**config.mk**
```make
export PLATFORM = asap7
export DESIGN_NAME = clk_div_multi
export DESIGN_NICKNAME = d
export VERILOG_FILES = /design/src/rtl/clk_div_multi.sv
export SDC_FILE = /design/constraint.sdc
export NUM_CORES = 1
export LEC_CHECK = 0
export ABC_AREA = 0
export BUFFER_PORTS_ARGS = -buffer_cell BUFx4_ASAP7_75t_R
export CAP_MARGIN = 20
export CORE_ASPECT_RATIO = 1.5
export CORE_UTILIZATION = 50
export CORNER = WC
export DETAILED_ROUTE_END_ITERATION = 7
export PLACE_DENSITY_LB_ADDON = 0.15
export SETUP_SLACK_MARGIN = 5.0
export SYNTH_ARGS = -nofsm -noshare
export SYNTH_HDL_FRONTEND = slang
export SYNTH_SLANG_ARGS = --single-unit
```
**constraint.sdc**
```tcl
# times in ps, capacitances in fF
create_clock -name CLK -period 1804 [get_ports CLK]
set_input_delay 270.6 -clock CLK [delete_from_list [all_inputs] [get_ports CLK]]
set_output_delay 270.6 -clock CLK [all_outputs]
set_load 0.5 [all_outputs]
```
**src/rtl/clk_div_multi.sv**
```systemverilog
// clk_div_multi: multi-channel programmable tick / 50%-duty clock divider with shadowed divisor updates.
module clk_div_multi #(
  parameter int NUM_CH      = 4,
  parameter int CNT_W       = 27,
  parameter int DEFAULT_DIV = 10000000,
  parameter int CH_IDX_W    = 2
) (
  input  logic                CLK,
  input  logic                RESET,
  input  logic [NUM_CH-1:0]   CH_EN,
  input  logic                SYNC,
  input  logic                CFG_WE,
  input  logic [CH_IDX_W-1:0] CFG_CH,
  input  logic [CNT_W-1:0]    CFG_DIV,
  output logic                CFG_ERR,
  output logic [NUM_CH-1:0]   CFG_PEND,
  output logic [NUM_CH-1:0]   TICK,
  output logic [NUM_CH-1:0]   CLKOUT
);
  localparam logic [CNT_W-1:0] DEF = CNT_W'(DEFAULT_DIV);
  logic cfg_ok;
  assign cfg_ok = (CFG_DIV != '0) && (32'(CFG_CH) < NUM_CH);
  always_ff @(posedge CLK)
    CFG_ERR <= RESET ? 1'b0 : CFG_WE && !cfg_ok;
  for (genvar g = 0; g < NUM_CH; g++) begin : g_ch
    logic [CNT_W-1:0] cnt, act, shd, nxt;
    logic wr, tc, tick_r, clk_r, pend_r;
    assign wr  = CFG_WE && cfg_ok && (CFG_CH == CH_IDX_W'(g));
    assign nxt = wr ? CFG_DIV : shd;
    assign tc  = cnt == act - CNT_W'(1);
    // shd equals act whenever nothing is pending, so reloading act from nxt on every
    // restart covers write-through, pending apply and the no-change case alike
    always_ff @(posedge CLK) begin
      if (RESET) begin
        cnt    <= '0;
        act    <= DEF;
        shd    <= DEF;
        tick_r <= 1'b0;
        clk_r  <= 1'b0;
        pend_r <= 1'b0;
      end else begin
        shd <= nxt;
        if (!CH_EN[g] || SYNC || tc) begin
          cnt    <= '0;
          act    <= nxt;
          pend_r <= 1'b0;
          tick_r <= CH_EN[g] && !SYNC;
          clk_r  <= CH_EN[g] && !SYNC && !clk_r;
        end else begin
          cnt    <= cnt + CNT_W'(1);
          tick_r <= 1'b0;
          pend_r <= pend_r || wr;
        end
      end
    end
    assign TICK[g]     = tick_r;
    assign CLKOUT[g]   = clk_r;
    assign CFG_PEND[g] = pend_r;
  end
endmodule

```
; After elaboration in Yosys (flattened, before gate mapping)
; Cells that the tools add are included.
[op_classes]
n_addsub = 8
eq_ne = 7
muxes = 4
bitwise_logic = 4
n_reduce_logical = 46
[ops]
columns = operator, count
row1 = 27-bit by 1-bit adder with 27-bit output (second input constant), 4
row2 = 27-bit equality test, 4
row3 = 27-bit two-way mux, 4
row4 = 27-bit by 1-bit subtractor with 27-bit output (second input constant), 4
row5 = 27-bit nonzero test, 1
row6 = 2-bit OR reduction, 8
row7 = 1-bit logical AND, 14
row8 = 1-bit logical OR, 12
row9 = 1-bit zero test, 10
row10 = 2-bit equality test (second input constant), 2
row11 = 1-bit inverter, 4
row12 = 2-bit by 1-bit equality test with 1-bit output (second input constant), 1
row13 = 2-bit zero test, 1
[word_totals]
register_bits = 337
input_bits = 37
elab_cells = 94

; Logic depth before layout (Yosys ltp)
; Gate-level depths: netlist of the first run.
[depth]
depth_word = 5
ltp_mapped = 13
mapped_depth_nobuf = 8

; Worst setup path after synthesis of the first run
; No wires, ideal clock.
[synth_path]
kind = input port to flip-flop
startpoint = input CFG_DIV[14]
endpoint = register g_ch[0].act[23]
setup_time_ps = 28.3
t_arrival_ps = 741.0
required_ps = 1775.7
path_slack_ps = 1034.7
cell_stages = 10
cell_sequence = OR4x1 OR5x1 NOR3x1 OR4x1 BUFx2 BUFx2 BUFx2 OR2x2 AO21x1 OA21x2
[synth_via]
elab_chain_len = 4
[synth_rtl]
columns = item, line_no
row1 = start: declaration, 14  ; input logic [CNT_W-1:0] CFG_DIV,
row2 = 27-bit nonzero test, 22  ; assign cfg_ok = (CFG_DIV != '0) && (32'(CFG_CH) < NUM_CH);
row3 = 1-bit logical AND (2 in a row), 28  ; assign wr = CFG_WE && cfg_ok && (CFG_CH == CH_IDX_W'(g));
row4 = 27-bit two-way mux, 29  ; assign nxt = wr ? CFG_DIV : shd;
row5 = end signal: assignment, 45  ; act <= nxt;
row6 = end: declaration, 26  ; logic [CNT_W-1:0] cnt, act, shd, nxt;
; No other way between the ends.
; A chain may end at the register's enable or synchronous reset.

; Worst setup path in the final report of the first run
[layout_path]
startpoint = register g_ch[1].act[2]
endpoint = register g_ch[1].cnt[24]
[layout_via]
elab_chain_len = 4
[layout_rtl]
columns = item, line_no
row1 = start: declaration, 26
row2 = start signal: assignment, 45
row3 = 27-bit by 1-bit subtractor with 27-bit output, 30  ; assign tc = cnt == act - CNT_W'(1);
row4 = 27-bit equality test, 30
row5 = 1-bit logical OR, 43  ; if (!CH_EN[g] || SYNC || tc) begin
row6 = 2-bit OR reduction (no source line), -
row7 = end signal: assignment, 50  ; cnt <= cnt + CNT_W'(1);
row8 = end: declaration, 26
; No other way between the ends.

==> run metrics, run 1 <==
status completed; Least-Margin Pin Slew between 200 and 300 ps; DP HPWL between 3000 and 4000 um; largest net degree at the start of global routing 67; ANT nets after route 0; setup repair after global routing missed its margin false; setup violators final 0; Final Max Slew Viols 0; ant diodes 0; clock root buffer BUFx8; total gr overflow 0; Final Hold Viols 0; crit path kind reg -> reg; clock insertion delay at the later pin of the skew report between 100 and 150 ps; CTS tree built; Via Count approximately 16000; Final GP Congestion 0.539; most frequent cells in the layout 337 x DFFHQNx1, 180 x NAND2x1, 137 x AO21x1; Setup TNS 0 ps; post-route minimum period 919 ps; gr usage total under 10%; Max Cap Viol 0; vias in the first global route approximately 15000; ratio of cells with drive above 1 in the final layout 32.2%; Clock Skew 13.5 ps; Net Count, Synth between 2000 and 2500; M4 WL between 200 and 250 um; Gate Count Post-Synth 1983; row cnt a little over 100; Die Wd slightly above 20 um; Ys Warns 1; iteration count of the initial detailed-routing pass 4; Tot Pwr between 300 and 400 uW; drt wl/cell ~2.4 um; CTS max path bufs 3; initial drt markers roughly 370; post-CTS resize count 0; CP Max Fanout 30; Reg clk slew, reported paths about 24 ps; Final #Nets 1900; first-pass GRT wire length ~7800 um; Setup crit end kind flip-flop; top post-synthesis cells by area DFFHQNx1 38%, XNOR2x2 7.3%, NAND2x1 6.0%; PD cells roughly 1300 nW/um^2; pre-CTS setup slack roughly 820 ps; FF+latch count, synth between 300 and 400; post-synth top area share between 30% and 40%; DR DRC count 0; synth-to-layout area growth 1.90%; crit share post-route 50.9%; most common cell after layout, fill and taps aside DFFHQNx1; Sink Count 337; Leak ~3.4 uW; Via density between 7 and 8; Top Metal Used M5; # hold bufs at CTS 0; Synth area leader DFFHQNx1; M2 Routed Length between 2000 and 2500 um; M3 WL 2680 um; Worst Hold Slack roughly 80 ps; Worst Path Arrival around 1000 ps; postcts setup bufs 0; setup ws final approximately 900 ps; Core ar. 517 um^2; Mapped Avg Cell Area 0.131 um^2; sequential fraction of the synthesis area approximately 38%; Cell Area, Synth around 260 um^2; CTS Buf Count 19; Distinct cells, synth 41; fin util between 50% and 60%; Worst slew margin approximately 16%; worst path required time between 1500 and 2000 ps; H-tree Lvls 1; async set or reset register ratio after synthesis 0%; initial cell density of the core 50.4%; IO Pins 50; CP Launch Type flip-flop; VDD IR-drop max ~0.00065 V; Hold Path Class reg -> reg; Top FF cell, synth DFFHQNx1; Post-Route WL 5020 um; # port buffers 49; fmax 1090 MHz; full die area approximately 620 um^2; die height 30.0 um
==> final timing paths <==
kind	from	to	slack [ps]	depth (start not counted)
worst min register to register	g_ch[3].pend_r	g_ch[3].pend_r	80	1
worst min-delay path	g_ch[3].pend_r	g_ch[3].pend_r	80	1
worst max register to register	g_ch[1].act[2]	g_ch[1].cnt[24]	885	9
worst max-delay path	g_ch[1].act[2]	g_ch[1].cnt[24]	885	9
==> area by class of cell <==
class / count / area [um^2]
Inverter: 92 / 4.07
Sequential cell: 337 / 98.3
Fill cell: 2613 / 251
Timing Repair Buffer: 67 / 6.46
Clock buffer: 28 / 7.25
Multi-Input combinational cell: 1346 / 143
Clock inverter: 5 / 0.467
Tap cell: 206 / 6.01
==> flip-flops by register name (all words and copies together), names as in the netlist <==
register / cells
g_ch.shd: 108
g_ch.tick_r: 4
CFG_ERR: 1
g_ch.pend_r: 4
g_ch.clk_r: 4
g_ch.act: 108
g_ch.cnt: 108
==> cell families after synthesis <==
kind of cell	after synthesis	synth area share (%)
DFF	337	37.7
and+or+nand+nor	800	29.4
adders and majority gates	4	0.201
xor gates and xnor gates	153	9.42
AOI/OAI and AO/OA	389	15.8
buffers and inverters	300	7.40
==> critical path, stage by stage (launching register included) <==
cell and delay, ps:
DFFHQNx1 123, AND5x1 124, AND4x1 136, AO21x1 53
AND3x1 37, AND5x1 62, AND4x1 55, BUFx2 106
OR3x1 146, NOR2x1 52
==> routing by layer <==
layer  up-vias  global-route usage [%]
M7           -                       0
M3         557                    21.7
M4          64                    1.15
M5           0                    1.57
M2        9263                    21.4
M6           0                       0
M1        6547                       -
==> Yosys cell counts, types with 17 or more instances <==
master / n
AND5x1: 24
DFFHQNx1: 337
XOR2x2: 35
AND4x1: 96
OR5x1: 17
AND3x1: 74
BUFx2: 205
XNOR2x2: 118
OA211x2: 94
AND2x2: 52
NOR2x1: 114
OR3x1: 51
AO21x1: 137
OR4x1: 46
OA21x2: 82
NAND2x1: 180
OAI21x1: 34
INVx1: 92
OR2x2: 91
NOR3x1: 28
==> power by group <==
group | internal (uW) | switching, uW
registers | 182 | 5.60
clock network | 67.0 | 60.2
logic | 20.3 | 20.2
total | 269 | 85.9
==> stage by stage <==
stage | std cells | area [um^2]
final | 2081 | 266
after global routing | 2081 | 266
after CTS | 2081 | 266
after detailed placement | 2048 | 258
after floorplan | 1983 | 261
after global placement | 2048 | 258
Note: power is estimated with default switching activity, not from simulation.
==> run 2, diff against run 1 <==
- clock period: 1804 -> 830 ps (I/O delays scaled with it)
==> run 2 against run 1 <==
  * Wire length shrank 3.6%
  * Flip-flop and latch count unchanged
  * Maximum frequency is 20% higher
  * Sequential power grew 120%
  * Count of clock-buffer cells in the layout did not move
  * Non-clock buffer count rose by 12
  * Clock skew decreased by 0.52 ps
  * Critical endpoint is now g_ch[2].cnt[26]
  * Largest cell class unchanged
  * Highest routed layer unchanged
==> run metrics, run 2 (synthesis gave the netlist of run 1 again) <==
status completed; Hold Path Class in -> reg; CP Launch Type flip-flop; Final Hold Viols 0; IO Pins 50; top flop regs g_ch.act (108), g_ch.cnt (108), g_ch.shd (108); fillcell total 2583; pre-CTS setup slack roughly 71 ps; register area roughly 98 um^2; clock root buffer BUFx8; worst path bufs/invs 0; Max Cap Viol 0; CP delay by family, top simple AND/OR/NAND/NOR gates; DP HPWL about 3500 um; setup violators final 0; ANT nets after route 0; VDD IR-drop max around 0.0016 V; CTS Buf Count 19; Leak 3.44 uW; row cnt 103; Reg clk slew, reported paths between 20 and 25 ps; post-CTS resize count 0; Clock Skew 13.0 ps; fmax approximately 1300 MHz; largest net degree at the start of global routing 80; Via density roughly 7.8; CTS tree built; crit share post-route 92.5%; M4 WL roughly 210 um; die height between 20 and 30 um; Worst Hold Slack around 38 ps; # port buffers 49; Worst slew margin between 20% and 30%; setup ws final 61.9 ps; gr usage total a little under a tenth; total gr overflow 0; H-tree Lvls 1; Setup crit end kind flip-flop; M2 Routed Length 1970 um; full die area 618 um^2; ant diodes 0; most common cell after layout, fill and taps aside DFFHQNx1; worst path required time approximately 950 ps; Sink Count around 340; Core ar. around 520 um^2; vias in the first global route about 15000; Placed Cells approximately 2100; ratio of cells with drive above 1 in the final layout about a third; synth-to-layout area growth 2.47%; most frequent cells in the layout 337 x DFFHQNx1, 180 x NAND2x1, 137 x AO21x1; clock insertion delay at the later pin of the skew report roughly 130 ps; Slowest-stage cell, CP AND5x1; M3 WL between 2000 and 3000 um; Final GP Congestion ~0.54; Worst Path Arrival between 800 and 900 ps; crit path kind reg -> reg; Final Max Slew Viols 0; post-route minimum period slightly below 800 ps; initial cell density of the core about half; first-pass GRT wire length roughly 7600 um; Non-Filler Instances 2091; Setup TNS 0 ps; Final #Nets approximately 1900; drt wl/cell 2.31 um; DR DRC count 0; iteration count of the initial detailed-routing pass 4; Via Count around 16000; Least-Margin Pin Slew 245 ps; setup repair after global routing missed its margin false; footprint of the multi-input gates approximately 140 um^2; worst path cell trace AND5x1 > AND4x1 > AND5x1 > XNOR2x2 > OR5x1 > OR4x1 > AND2x2 > AND2x2; Die Wd around 21 um; CTS max path bufs 3; PD cells 2930 nW/um^2; Post-Route WL roughly 4800 um; initial drt markers roughly 440; # hold bufs at CTS 0; postcts setup bufs 0; crit-path max cell delay 131 ps; CP Max Fanout 24
## run 2: stage by stage
stage          instance area [um^2]  util, %  power [uW]
6_report                        267     51.7         783
5_1_grt                         267     51.7         803
4_1_cts                         267     51.7         787
3_5_place_dp                    259     50.1         511
3_3_place_gp                    259     50.1         510
2_1_floorplan                   261        -         501
## run 2: routing by layer
metal | vias up | GRT usage [%] | share of wire, %
M1 | 6569 | - | -
M2 | 9088 | 21.2 | 41
M3 | 500 | 20.2 | 52
M4 | 86 | 1.20 | 4.4
M5 | 0 | 1.81 | 2.5
M6 | 0 | 0 | 0
M7 | - | 0 | 0
## run 2: power by group
part	internal, uW	switching, uW
registers	395	11.6
logic	44.7	44.0
clock network	156	129
## run 2: final cells by class
cell class / instances / share of cell area, %
Multi-Input combinational cell: 1346 / 53.6
Tap cell: 206 / 2.25
Inverter: 92 / 1.52
Timing Repair Buffer: 79 / 2.87
Clock inverter: 3 / 0.0819
Sequential cell: 337 / 36.8
Clock buffer: 28 / 2.90
## run 2: worst reg2reg max path, stage delays in order (launching register included)
cell and delay (ps):
DFFHQNx1 111, AND5x1 132, AND4x1 84, AND5x1 67
XNOR2x2 56, OR5x1 69, OR4x1 92, AND2x2 93
AND2x2 57
## run 2: worst paths after layout
path,from,endpoint,slack [ps],cells past startpoint
worst max-delay path,g_ch[2].act[0],g_ch[2].cnt[26],62,8
worst min-delay path,CH_EN[0],g_ch[0].tick_r,38,2
worst max register to register,g_ch[2].act[0],g_ch[2].cnt[26],62,8
worst min register to register,g_ch[3].pend_r,g_ch[3].pend_r,80,1
==> run 3, diff against run 2 <==
- CORE_MARGIN: unset -> 2
- CORE_UTILIZATION: 50 -> 57
- SETUP_SLACK_MARGIN: 5.0 -> unset
==> run 3 against run 2 <==
  * Sequential power is essentially flat
  * Sequential share of layout area shrank 0.058 points
  * Combinational power shrank 0.4%
  * Via count shrank 0.15%
  * Wire length shrank 3.1%
  * Final area grew 0.16%
  * Critical path type unchanged
  * Largest cell class unchanged
==> run metrics, run 3 (synthesis gave the netlist of run 1 again) <==
Post-Route WL approximately 4700 um; DP HPWL 3360 um; Non-Filler Instances ~2100; Max Cap Viol 0; most frequent cells in the layout 337 x DFFHQNx1, 180 x NAND2x1, 137 x AO21x1; setup repair after global routing missed its margin false; ant diodes 0; initial cell density of the core 57.8%; initial drt markers 437; most frequent CP cell OR5x2; ANT nets after route 0; CP Launch Type flip-flop; Comb power frac around 12%; Final #Nets ~1900; # hold bufs at CTS 0; Setup crit end kind flip-flop; setup ws final around 77 ps; fillcell total 2337; synth-to-layout area growth 2.63%; Worst slew margin approximately 30%; Sequential Power Share 52.0%; Worst Path Arrival between 800 and 900 ps; worst path cell trace OR5x2 > OR5x2 > OR5x2 > OR5x2 > OR3x1 > OR3x1 > OAI21x1 > AND4x2; total gr overflow 0; Least-Margin Pin Slew roughly 220 ps; sw frac ~24%; Leak approximately 3.4 uW; Hold Path Class in -> reg; Via Count 16218; IO Pins 50; full die area around 650 um^2; CTS max path bufs 3; PD cells 2930 nW/um^2; Final Max Slew Viols 0; Final GP Congestion around 0.55; clock root buffer BUFx8; Core ar. between 400 and 500 um^2; vias in the first global route roughly 15000; postcts setup bufs 0; Die Wd 21.5 um; largest net degree at the start of global routing a little over 70; status completed; Tot Pwr between 700 and 800 uW; post-route minimum period about 750 ps; VDD IR-drop max 0.00133 V; Placed Cells about 2000; crit share post-route between 90% and 100%; pre-CTS setup slack around 78 ps; Setup TNS 0 ps; Sink Count 337; row cnt 96; H-tree Lvls 1; DR DRC count 0; # port buffers 49; Worst Hold Slack between 30 and 40 ps; crit-path max cell delay approximately 110 ps; Reg clk slew, reported paths 25 ps; most common cell after layout, fill and taps aside DFFHQNx1; CTS tree built; first-pass GRT wire length ~7400 um; worst path required time a little over 900 ps; P_int just under 600 uW; die height 30.2 um; top flop regs g_ch.act (108), g_ch.cnt (108), g_ch.shd (108); crit path kind reg -> reg; fmax roughly 1300 MHz; CTS Buf Count 19; Final Hold Viols 0; Via density around 7.8; Clock Skew 14.1 ps; clock insertion delay at the later pin of the skew report between 100 and 150 ps; gr usage total 8.44%; CP Max Fanout 6; ratio of cells with drive above 1 in the final layout about a third; Net Switching around 190 uW; Clk pwr share between 30% and 40%; drt wl/cell 2.25 um; setup violators final 0; post-CTS resize count 0; Slowest-stage cell, CP OR5x2; iteration count of the initial detailed-routing pass 4; worst path bufs/invs 0; CP delay by family, top simple AND/OR/NAND/NOR gates
## run 3: cell type report
cell class	instances	area (um^2)	share of cell area (%)
multi-input cells	1346	143	53.5
flip-flops and latches	337	98.3	36.7
repair buffers	79	7.61	2.85
well taps	192	5.60	2.09
inverters	92	4.07	1.52
clock buffers	25	7.12	2.66
clock inverters	7	1.75	0.654
## run 3: stage by stage
step | area, um^2 | util, %
6_report | 267 | 59.3
5_1_grt | 267 | 59.3
4_1_cts | 267 | 59.3
3_5_place_dp | 259 | 57.4
3_3_place_gp | 259 | 57.4
2_1_floorplan | 261 | -
## run 3: final timing paths
kind                      to  slack (ps)  cells past startpoint            from
max          g_ch[3].cnt[26]          77                      8  g_ch[3].cnt[1]
min            g_ch[1].clk_r          34                      2        CH_EN[1]
max reg2reg  g_ch[3].cnt[26]          77                      8  g_ch[3].cnt[1]
min reg2reg   g_ch[1].pend_r          79                      1  g_ch[1].pend_r
## run 3: power groups by stage
stage | logic, uW | registers (uW) | clock network (uW)
final | 90.7 | 407 | 285
after global routing | 94.8 | 408 | 299
after CTS | 90.7 | 407 | 289
after detailed placement | 90.3 | 420 | 0
after global placement | 89.4 | 420 | 0
after floorplan | 83.2 | 418 | 0
## run 3: per-layer routing
metal,up-vias,wire [um],track usage (%)
M7,-,0,0
M1,6570,-,-
M5,0,133,1.83
M4,76,235,1.05
M2,9042,1890,19.4
M3,530,2420,18.4
M6,0,0,0
